File: src/rtl/dcdl_coarse_ctrl.sv
// Coarse DCDL sequencer: binary target code to a registered thermometer select,
// applied as one jump or as a one-bit-per-step ramp with a settle wait after each change.
module dcdl_coarse_ctrl #(
  parameter int Nbit     = 5,
  parameter int Nthm     = 2**Nbit-1,
  parameter int MAX_CODE = 31,
  parameter int SETTLE_W = 4
) (
  input  logic                clk,
  input  logic                rstb,
  input  logic [Nbit-1:0]     code_in,
  input  logic                code_valid,
  output logic                code_ready,
  input  logic                en_ramp,
  input  logic [SETTLE_W-1:0] settle_cycles,
  output logic [Nthm-1:0]     thm,
  output logic [Nbit-1:0]     code_cur,
  output logic                busy,
  output logic                done
);

  typedef enum logic [1:0] {
    IDLE,
    STEP,
    SETTLE
  } state_t;

  localparam logic [Nbit-1:0] MAXC = Nbit'(MAX_CODE);

  state_t                state;
  logic [Nbit-1:0]       target;
  logic [SETTLE_W-1:0]   cnt;
  logic [Nbit-1:0]       clamp;
  logic [Nbit-1:0]       step_code;

  function automatic logic [Nthm-1:0] therm(input logic [Nbit-1:0] c);
    logic [Nthm-1:0] t;
    for (int i = 0; i < Nthm; i++)
      t[i] = (i < int'(c));
    return t;
  endfunction

  assign clamp      = (code_in > MAXC) ? MAXC : code_in;
  assign code_ready = (state == IDLE);
  assign busy       = (state != IDLE);

  // Ramp direction comes from the latched target only.
  always_comb begin
    step_code = code_cur;
    unique case (1'b1)
      (code_cur < target): step_code = code_cur + 1'b1;
      (code_cur > target): step_code = code_cur - 1'b1;
      default:             step_code = code_cur;
    endcase
  end

  always_ff @(posedge clk or negedge rstb) begin
    if (!rstb) begin
      state    <= IDLE;
      thm      <= '0;
      code_cur <= '0;
      target   <= '0;
      cnt      <= '0;
      done     <= 1'b0;
    end else begin
      done <= 1'b0;
      unique case (state)
        IDLE: begin
          if (code_valid) begin
            target <= clamp;
            if (clamp == code_cur) begin
              done <= 1'b1;
            end else if (!en_ramp) begin
              code_cur <= clamp;
              thm      <= therm(clamp);
              cnt      <= settle_cycles;
              state    <= SETTLE;
            end else begin
              state <= STEP;
            end
          end
        end
        STEP: begin
          code_cur <= step_code;
          thm      <= therm(step_code);
          cnt      <= settle_cycles;
          state    <= SETTLE;
        end
        SETTLE: begin
          if (cnt != '0) begin
            cnt <= cnt - SETTLE_W'(1);
          end else if (code_cur == target) begin
            state <= IDLE;
            done  <= 1'b1;
          end else begin
            state <= STEP;
          end
        end
        default: state <= IDLE;
      endcase
    end
  end

endmodule
File: config.mk
export PLATFORM = asap7
export DESIGN_NAME = dcdl_coarse_ctrl
export DESIGN_NICKNAME = d
export VERILOG_FILES = /design/src/rtl/dcdl_coarse_ctrl.sv
export SDC_FILE = /design/constraint.sdc
export NUM_CORES = 1
export LEC_CHECK = 0
export ABC_AREA = 1
export BUFFER_PORTS_ARGS = -buffer_cell BUFx2_ASAP7_75t_R
export CORE_ASPECT_RATIO = 1.4
export CORE_UTILIZATION = 61
export CORNER = WC
export CTS_CLUSTER_SIZE = 30
export DETAILED_ROUTE_END_ITERATION = 10
export PLACE_DENSITY = 0.87
export SLEW_MARGIN = 40
export SYNTH_ARGS = -nofsm -noshare
export SYNTH_HDL_FRONTEND = slang
export SYNTH_SLANG_ARGS = --single-unit
File: constraint.sdc
# times in ps, capacitances in fF
create_clock -name clk -period 1100 [get_ports clk]
set_input_delay 220 -clock clk [delete_from_list [all_inputs] [get_ports clk]]
set_output_delay 220 -clock clk [all_outputs]
set_load 2 [all_outputs]
Word level (Yosys, flattened, before mapping). Index checks and enable logic that the tools add are counted.

Add/subtract/negate cells: 3. Order comparisons: 64. Equality and inequality tests: 9. Muxes and demuxes: 25. Reductions and logical operators: 9.

Operators by type and width (number): less-than comparator 5 bit (first input constant) (30); two-way mux 31 bit (3); less-than comparator 4 x 5 -> 1 bit (first input constant) (16); one-hot mux 31 bit (2 select lines) (1); less-than comparator 3 x 5 -> 1 bit (first input constant) (8); less-than comparator 1 x 5 -> 1 bit (first input constant) (4); less-than comparator 2 x 5 -> 1 bit (first input constant) (4); one-hot mux 5 bit (2 select lines) (2); two-way mux 4 bit (4); two-way mux 5 bit (3); one-hot mux 4 bit (3 select lines) (1); == test 5 bit (2); != test 2 bit (second input constant) (5); two-way mux 2 bit (4); one-hot mux 2 bit (3 select lines) (1); adder 5 x 1 -> 5 bit (second input constant) (1); > comparator 5 bit (1); less-than comparator 5 bit (1); two-way mux 1 bit (5); AND reduction 5 bit (1); subtractor 5 x 1 -> 5 bit (second input constant) (1); AND reduction 4 bit (1); nonzero test 2 bit (2); nonzero test 4 bit (1); other kinds (8) (8).

Flip-flop bits (word level): 48. Input bits: 13. Output and inout bits: 39.

Depth between registers and ports, before layout. Gate-level depths: netlist of the first run.

Depth in word-level cells: 5. Gate-level depth with buffers: 18. Gate-level depth less buffers: 16.

Worst setup path before layout of the first run. OpenSTA, ideal clock, no wires.

Path kind: input -> register. From: input code_in[0]. To: register thm[12]. Arrival time: 635.7 ps. Required time: 1062.9 ps. Slack: 427.2 ps. Cell stages on the path: 9. Buffers on the path: 2. Cell sequence: BUFx2 > XNOR2x2 > OR4x1 > OA21x2 > AND2x2 > INVx2 > BUFx2 > NOR2x1 > AOI21x1.

Longest elaborated chain between the ends: 5. Elaborated cells between the ends (all ways): 8. Classes of those cells: order compare (1); eq/ne (2); mux (4); reduce/logical (1).

Ends and longest elaborated chain: from (decl) (RTL line 11) `input logic [Nbit-1:0] code_in,`; less-than comparator 4 x 5 -> 1 bit (RTL line 39) `t[i] = (i < int'(c));`; two-way mux 31 bit (RTL line 73) `end else if (!en_ramp) begin`; two-way mux 31 bit (RTL line 71) `if (clamp == code_cur) begin`; two-way mux 31 bit (RTL line 69) `if (code_valid) begin`; one-hot mux 31 bit (2 select lines) (RTL line 67) `unique case (state)`; to (signal assigned) (RTL line 75) `thm <= therm(clamp);`; to (signal assigned) (RTL line 85) `thm <= therm(step_code);`; to (decl) (RTL line 16) `output logic [Nthm-1:0] thm,`.

Several ways; a longest one is shown, not always the timed one. The select of a mux whose other input is x is not followed. A chain may end at the register's enable or synchronous reset.

Worst setup path in the final report of the first run.
From: register code_cur[2]. To: register thm[5].

Longest elaborated chain between the ends: 4. Elaborated cells between the ends (all ways): 10. Classes of those cells: add/sub (2); order compare (3); eq/ne (2); mux (2); reduce/logical (1).

Ends and longest elaborated chain: from (decl) (RTL line 17) `output logic [Nbit-1:0] code_cur,`; from (signal assigned) (RTL line 74) `code_cur <= clamp;`; from (signal assigned) (RTL line 84) `code_cur <= step_code;`; subtractor 5 x 1 -> 5 bit, or another cell as far along (RTL line 52) `(code_cur > target): step_code = code_cur - 1'b1;`; one-hot mux 5 bit (2 select lines) (RTL line 50) `unique case (1'b1)`; less-than comparator 3 x 5 -> 1 bit (RTL line 39); one-hot mux 31 bit (2 select lines) (RTL line 67).

Several ways; a longest one is shown, not always the timed one.

==> impl_metrics.toml, run 1 <==
[status]
outcome = "finished, final reports clean"

[sta]
rsz0062_at_grt = "no"
setup_viol = 0
post-route-period-util_pct = 69.0
fmax_ghz = 1.32
slew_headroom_pct = 45.1
tightest_slew_ps = 176
fin_skew_ps = 6.21
report.final.slew_viol_count = 0
hold_viol_final = 0
layout_min_cycle_time_ps = 759
final.setup.tns_ps = 0

[route]
first_iter_violations = 96
first_pass_iters = 4
vias_per_cell = 6.61
detail-route-antenna-nets = 0
wirelength_um = 1160
route.detailed.drc = 0
wl_per_cell_um = 1.90
vias = 4033

[critical_path]
startpoint_type = "flip-flop"
cp.required_ps = 1162
reg2reg_from = "code_cur[2]"
worst_ep_arrival_time_ps = 820
worstPathMaxFanout = 10
path_class = "flip-flop to flip-flop"
startpoint = "code_cur[2]"
endpoint_kind = "flip-flop"

[global_route]
grt_overflow = 0
grt_pass1_vias = 3830
grt_max_degree = 26
grt.total_usage_pct = 10.8
grt_first_pass_wirelength_um = 1840

[synth]
avgSynthCellArea_um2 = 0.127
synthTopCellsByArea = "DFFASRHQNx1 32%, NOR2x1 9.4%, AO21x1 6.2%"
ys_seq_area_share_pct = 32.3
ys_seq_elements = 47
synth_flop_cell = "DFFASRHQNx1"
ys_types = 42
ys_warn_count = 1
netlist.area_leader.share_pct = 32.3
yosys.area.top_type = "DFFASRHQNx1"
synth_commonest_cells = "67 x INVx1, 59 x NOR2x1, 47 x DFFASRHQNx1, 39 x AO21x1, 32 x NAND2x1"
synth_area_um2 = 55.2
syn_inst = 434
yosysMostFrequentCell = "INVx1"
async_flop_share_pct = 100

[cts]
holdBufCountCts = 0
path_clk_slew_ps = 43
cts_root_buf = "BUFx4"
cts_htree_levels = 2
clk_latency_ps = 86
post_cts_resized = 0
cts_sinks = 47
cts_buffers = 5
clockBufferDepth = 2
postCtsSetupBuffers = 0
cts_tree = "done"

[layout]
regArea_um2 = 17.8
drive_above_1_share_pct = 25.0
diodes = 0
area_growth_pct = 13.5
nNetsFinal = 541
multiInputGateArea_um2 = 31.1
fill_cells = 481

[place]
hpwlAfterDp_um = 902
portBuffers = 51
gp_congestion = 0.569

[floorplan]
die_w_um = 10.0
io_pins = 52
initial_core_util_pct = 62.4
num_rows = 41
fp.coreArea_um2 = 88.5
die-area_um2 = 133
die_h_um = 13.3

[run]
drv_cap = 0

[worst_hold_path]
min_from = "thm[23]"
hold_path.class = "flip-flop to flip-flop"
==> cells in the final DEF (no fill, tap or decap), drive strengths merged, types with 2 or more instances in the layout <==
cell,synthesis,final
AND2,16,16
AND3,10,10
AO21,40,40
AOI21,29,29
AOI22,11,11
BUF,21,67
DFFASRHQN,47,47
INV,76,78
NAND2,38,38
NAND3,10,10
NOR2,60,60
OA21,14,14
OA22,2,2
OAI21,23,23
OAI22,4,4
OR3,7,7
OR4,2,2
TIEHI,1,47
XNOR2,8,8
XOR2,9,9
==> layout make-up <==
cell class / instances / share of cell area, %
Tie cell: 47 / 3.28
Multi-Input combinational cell: 289 / 49.7
Clock inverter: 2 / 0.280
Timing Repair Buffer: 61 / 7.66
Clock buffer: 6 / 1.14
Sequential cell: 47 / 28.5
Tap cell: 82 / 3.82
Inverter: 76 / 5.66
==> critical path: stages (launching register included) <==
cell and delay [ps]:
DFFASRHQNx1 165, XNOR2x1 71, AND3x4 53, NAND2x2 31
NAND2x2 35, INVx1 24, FAx1 80, AO21x1 63
NOR2x1 28, INVx1 20, AOI21x1 31, INVx1 29
NAND2x1 43, AOI211x1 37, AOI21x1 23
==> state kept, by name, summed over array words and instances, names as in the netlist <==
register and cells:
thm 31, cnt 4, state 2, code_cur 4, target 5, done 1
==> kinds of logic (layout without fill, tap and decap cells) <==
family	after synthesis	count (layout)	share of synthesized area, %
AOI/OAI and AO/OA	126	126	25.2
xor gates and xnor gates	17	17	5.13
adders and majority gates	1	1	0.370
buffers and inverters	97	145	11.3
DFF	47	47	32.3
other	1	47	0.0793
and+or+nand+nor	145	145	25.7
==> metrics by stage <==
step	util, %	hold WS (ps)	setup WS [ps]	instance area, um2	std cells
2_1_floorplan	-	79.1	427	57.2	480
3_3_place_gp	68.7	82.6	294	60.8	594
3_5_place_dp	68.9	83.8	292	60.9	596
4_1_cts	69.9	82.9	339	61.8	604
5_1_grt	70.7	83.6	309	62.6	610
6_report	70.7	82.3	341	62.6	610
==> worst paths after layout <==
path                              to  slack, ps  depth (start not counted)
max                           thm[5]        341                         14
min                          thm[23]         82                          1
max reg2reg                   thm[5]        341                         14
min reg2reg                  thm[23]         82                          1
max in group asynchronous     thm[9]        772                          2
min in group asynchronous  target[0]        150                          1
==> layer usage <==
| metal | track usage, % | wire length [um] | up-vias |
|---|---|---|---|
| M7 | 0 | 0 | - |
| M6 | 0 | 0 | 0 |
| M5 | 3.07 | 37 | 0 |
| M4 | 2.14 | 121 | 40 |
| M3 | 24.9 | 657 | 297 |
| M2 | 21.9 | 344 | 2190 |
| M1 | - | - | 1506 |
Power of run 1 is left out: the tool's default activity adds up to more than one toggle a clock period on the data nets, which glitch-free logic cannot reach.
==> run 2, diff against run 1 <==
--- a/config.mk
+++ b/config.mk
@@ -8,11 +8,11 @@
 export ABC_AREA = 1
 export BUFFER_PORTS_ARGS = -buffer_cell BUFx2_ASAP7_75t_R
 export CORE_ASPECT_RATIO = 1.4
-export CORE_UTILIZATION = 61
+export CORE_UTILIZATION = 54
 export CORNER = WC
 export CTS_CLUSTER_SIZE = 30
 export DETAILED_ROUTE_END_ITERATION = 10
-export PLACE_DENSITY = 0.87
+export PLACE_DENSITY = 0.82
 export SLEW_MARGIN = 40
 export SYNTH_ARGS = -nofsm -noshare
 export SYNTH_HDL_FRONTEND = slang
==> constraint.sdc (replaced) <==
# times in ps, capacitances in fF
create_clock -name clk -period 640 [get_ports clk]
set_input_delay 128 -clock clk [delete_from_list [all_inputs] [get_ports clk]]
set_output_delay 128 -clock clk [all_outputs]
set_load 2 [all_outputs]
==> run 2 against run 1 <==
Utilization is 2.9 points lower. Clock skew is 1.3 ps lower. Design area is 6.8% higher. Final cell count is 9.0% higher. Critical path type unchanged. Sequential share of layout area is 1.8 points lower.
==> impl_metrics.toml, run 2 (synthesized netlist as in run 1, its figures left out) <==
[status]
outcome = "finished, final reports clean"

[cts]
cts_buffers = 5
cts_sinks = 47
cts_htree_levels = 2
clk_latency_ps = 83
cts_tree = "done"
cts_root_buf = "BUFx4"
holdBufCountCts = 0
path_clk_slew_ps = 40
clockBufferDepth = 2

[layout]
top_regs = "thm x31, target x5"
design_area_um2 = 66.8
final_common_cell = "BUFx2"
drive_above_1_share_pct = 32.1
diodes = 0
area_growth_pct = 21.1
largest_register_ff_count = 31
regMostFlops = "thm"
nNetsFinal = 592
fill_cells = 557
final_cell_mix = "96 x BUFx2, 66 x INVx1, 59 x NOR2x1, 47 x DFFASRHQNx1, 47 x TIEHIx1"

[route]
wl_per_cell_um = 1.81
vias_per_cell = 6.34
wirelength_um = 1200
route.detailed.drc = 0
first_iter_violations = 56
detail-route-antenna-nets = 0
vias = 4214
first_pass_iters = 2

[sta]
tightest_slew_ps = 150
fmax_ghz = 1.56
slew_headroom_pct = 53.0
hold_viol_final = 0
timing.final.ws_setup_ps = 0.756
rsz0062_at_grt = "yes"
report.final.slew_viol_count = 0
post-route-period-util_pct = 99.9
fin_skew_ps = 4.91
layout_min_cycle_time_ps = 639
setup_viol = 0

[place]
gp_congestion = 0.582
hpwlAfterDp_um = 980
place_area_um2 = 64.2
portBuffers = 51
dp_slack_ps = -8.49

[floorplan]
die-area_um2 = 147
initial_core_util_pct = 56.1
io_pins = 52
die_h_um = 14.0
fp.coreArea_um2 = 98.4
num_rows = 43
die_w_um = 10.5

[critical_path]
r2r-end = "thm[5]"
reg2reg_from = "code_cur[2]"
ff2ff_setup_slack_ps = 0.8
path_class = "flip-flop to flip-flop"
rr_worst_depth = 15
worst_ep_arrival_time_ps = 693
endpoint_kind = "flip-flop"
startpoint_type = "flip-flop"
cp.required_ps = 694
worstPathMaxFanout = 3

[global_route]
grt_first_pass_wirelength_um = 1920
grt_pass1_vias = 3987
grt_max_degree = 20
grt.total_usage_pct = 10.1
grt_overflow = 0

[worst_hold_path]
hold_path.class = "input pin to async pin"

[run]
drv_cap = 0
[run 2: cell count changes in the layout (fill, tap and decap cells not counted)]
| cell | change |
|---|---|
| AO21x1 | -1 |
| AO21x2 | +1 |
| BUFx2 | +43 |
| BUFx3 | +6 |
| BUFx6f | +2 |
| BUFx8 | +1 |
| INVx1 | -1 |
| INVx2 | +1 |
| INVx5 | -1 |
| NAND2x1 | -1 |
| NAND2x2 | +1 |
[run 2: what timing repair did]
action,4_1_cts,5_1_grt
pin swaps,2,10
endpoints found under the setup margin,14,25
setup buffers,7,11
gates resized for setup,1,6
[run 2: final cells by class]
cell class	count	area, um2	share of cell area [%]
clock inverter	1	0.0729	0.109
tap	86	2.51	3.75
inverter	76	3.56	5.32
multi-input combinational	289	31.2	46.7
sequential	47	17.8	26.7
clock buffer	7	0.889	1.33
tie	47	2.06	3.08
timing repair buffer	112	8.75	13.1
[run 2: worst max-delay path: stages, from the launching register on]
cell and delay [ps]:
DFFASRHQNx1 125, BUFx3 47, AOI22x1 28, OAI21x1 25, AOI21x1 32, NAND2x2 20
INVx2 15, FAx1 78, AO21x2 58, NOR2x1 20, INVx1 19, AOI21x1 24
INVx1 30, NAND2x2 34, AOI211x1 27, AOI21x1 26
[run 2: through the flow]
step / TNS [ps] / hold slack (ps) / std cells / util (%)
final: 0 / 32.2 / 665 / 67.9
after global routing: -156 / 28.5 / 665 / 67.9
after CTS: 0 / 31.5 / 654 / 66.9
after detailed placement: -24.0 / 82.8 / 639 / 65.3
after global placement: 0 / 82.4 / 637 / 65.0
after floorplan: -15.3 / 79.1 / 480 / -
[run 2: metal layers]
layer / wire [um] / up-vias / GRT usage (%)
M2: 391 / 2326 / 20.3
M7: 0 / - / 0
M1: - / 1608 / -
M6: 0 / 0 / 0
M5: 30 / 0 / 2.36
M4: 90 / 37 / 2.04
M3: 689 / 243 / 23.9
[run 2: worst max-delay path by stage]
stage	startpoint	to	slack [ps]
floorplan	code_cur[2]	thm[11]	-6
global placement	code_cur[2]	thm[5]	3
detailed placement	target[2]	thm[9]	-8
CTS	target[4]	thm[14]	5
global route	code_cur[2]	thm[30]	-16
finish	code_cur[2]	thm[5]	0.8
Power of run 2 is left out for the same reason.
==> run 3, diff against run 2 <==
--- a/config.mk
+++ b/config.mk
@@ -7,8 +7,10 @@
 export LEC_CHECK = 0
 export ABC_AREA = 1
 export BUFFER_PORTS_ARGS = -buffer_cell BUFx2_ASAP7_75t_R
+export CELL_PAD_IN_SITES_DETAIL_PLACEMENT = 1
+export CELL_PAD_IN_SITES_GLOBAL_PLACEMENT = 2
 export CORE_ASPECT_RATIO = 1.4
-export CORE_UTILIZATION = 54
+export CORE_UTILIZATION = 35
 export CORNER = WC
 export CTS_CLUSTER_SIZE = 30
 export DETAILED_ROUTE_END_ITERATION = 10
==> run 3 against run 2 <==
Sequential share of layout area down 0.15 points. Utilization down 24 points. Flip-flop and latch count unchanged. Critical path depth down 1. Count of clock-buffer cells in the layout down 1. Final cell count up 2.9%. First-iteration DRC count down 43%. Fmax up 1.0%. Worst setup slack better by 6.3 ps. Largest cell class unchanged.
==> impl_metrics.toml, run 3 (synthesized netlist as in run 1, its figures left out) <==
[critical_path]
startpoint_type = "flip-flop"
crit_chain = "BUFx3 > AOI22x1 > OAI21x1 > AOI21x1 > NAND2x2 > BUFx2 > XOR2x2 > XOR2x1 > NAND2x2 > NAND2x2 > OAI21x1 > NAND2x1 > OAI21x1 > NAND2x1"
critPathBufInv = 2
worstPathMaxFanout = 5
endpoint_kind = "flip-flop"
slowest_stage = "DFFASRHQNx1"
crit_family = "compound AO/OA/AOI/OAI gates"
path_class = "flip-flop to flip-flop"
critical-path-max-stage-delay_ps = 127
cp.required_ps = 694
worst_ep_arrival_time_ps = 687

[cts]
cts_sinks = 47
cts_tree = "done"
cts_buffers = 5
cts_htree_levels = 2
cts_root_buf = "BUFx4"
clockBufferDepth = 2
path_clk_slew_ps = 42
clk_latency_ps = 85

[floorplan]
initial_core_util_pct = 35.8
die-area_um2 = 213
fp.coreArea_um2 = 154
num_rows = 54
die_h_um = 16.9
die_w_um = 12.6
io_pins = 52

[layout]
drive_above_1_share_pct = 31.9
final_cells = 684
final_cell_mix = "93 x BUFx2, 66 x INVx1, 58 x NOR2x1, 47 x DFFASRHQNx1, 47 x TIEHIx1"
final_common_cell = "BUFx2"
area_growth_pct = 21.8
regMostFlops = "thm"
diodes = 0
nNetsFinal = 591
largest_register_ff_count = 31
fill_cells = 1091
top_regs = "thm x31, target x5"

[route]
first_pass_iters = 4
vias = 4137
first_iter_violations = 32
detail-route-antenna-nets = 0
wl_per_cell_um = 2.01
wirelength_um = 1370
route.detailed.drc = 0
vias_per_cell = 6.05

[worst_hold_path]
hold_path.class = "input pin to async pin"

[sta]
setup_viol = 0
tightest_slew_ps = 153
report.final.slew_viol_count = 0
slew_headroom_pct = 52.3
fin_skew_ps = 7.22
layout_min_cycle_time_ps = 633
hold_viol_final = 0
post-route-period-util_pct = 98.9
timing.final.ws_setup_ps = 7.09
rsz0062_at_grt = "yes"
fmax_ghz = 1.58

[place]
gp_congestion = 0.592
dp_slack_ps = -29.5
hpwlAfterDp_um = 1110
portBuffers = 51
post-place-cells = 662

[global_route]
grt_max_degree = 27
grt.total_usage_pct = 7.90
grt_pass1_vias = 4194
grt_first_pass_wirelength_um = 2140
grt_overflow = 0

[status]
outcome = "finished, final reports clean"

[run]
drv_cap = 0
[run 3: area by class of cell]
class                   count  area [um2]  share of cell area (%)
clock buffers               6       0.583                   0.868
inverters                  76        3.56                    5.29
well taps                 108        3.15                    4.69
flip-flops and latches     47        17.8                    26.5
tie cells                  47        2.06                    3.06
repair buffers            111        8.81                    13.1
multi-input cells         289        31.2                    46.5
[run 3: final timing paths]
path / start / end / slack (ps) / depth (start not counted)
worst min-delay path: rstb / thm[17] / 50 / 1
max in group asynchronous: rstb / thm[5] / 440 / 2
worst max register to register: code_cur[2] / thm[0] / 7 / 14
worst min register to register: thm[23] / thm[23] / 83 / 1
worst max-delay path: code_cur[2] / thm[0] / 7 / 14
min in group clk: thm[23] / thm[23] / 83 / 1
[run 3: per-layer routing]
layer  up-vias  GRT usage, %  routed length (um)  part of all wire, %
M4          39          1.18                  59                  4.3
M6           0             0                   0                    0
M2        2347          15.6                 488                   36
M3         145          19.0                 785                   57
M1        1606             -                   -                    -
M5           0          1.95                  39                  2.8
M7           -             0                   0                    0
[run 3: per-stage QoR]
step           TNS (ps)  hold WS, ps  util (%)  instance area, um2
6_report              0         50.2      43.5                67.2
5_1_grt            -467         51.2      43.5                67.2
4_1_cts               0         71.9      42.9                66.2
3_5_place_dp       -256         83.7      42.0                64.8
3_3_place_gp      -31.4         83.9      42.0                64.8
2_1_floorplan     -15.3         79.1         -                57.2
[run 3: what timing repair did]
item	4_1_cts	5_1_grt
pin swaps	8	13
setup endpoints to repair	25	30
hold buffers	0	0
setup buffers	8	8
resized for setup	4	7
Power of run 3 is left out for the same reason.
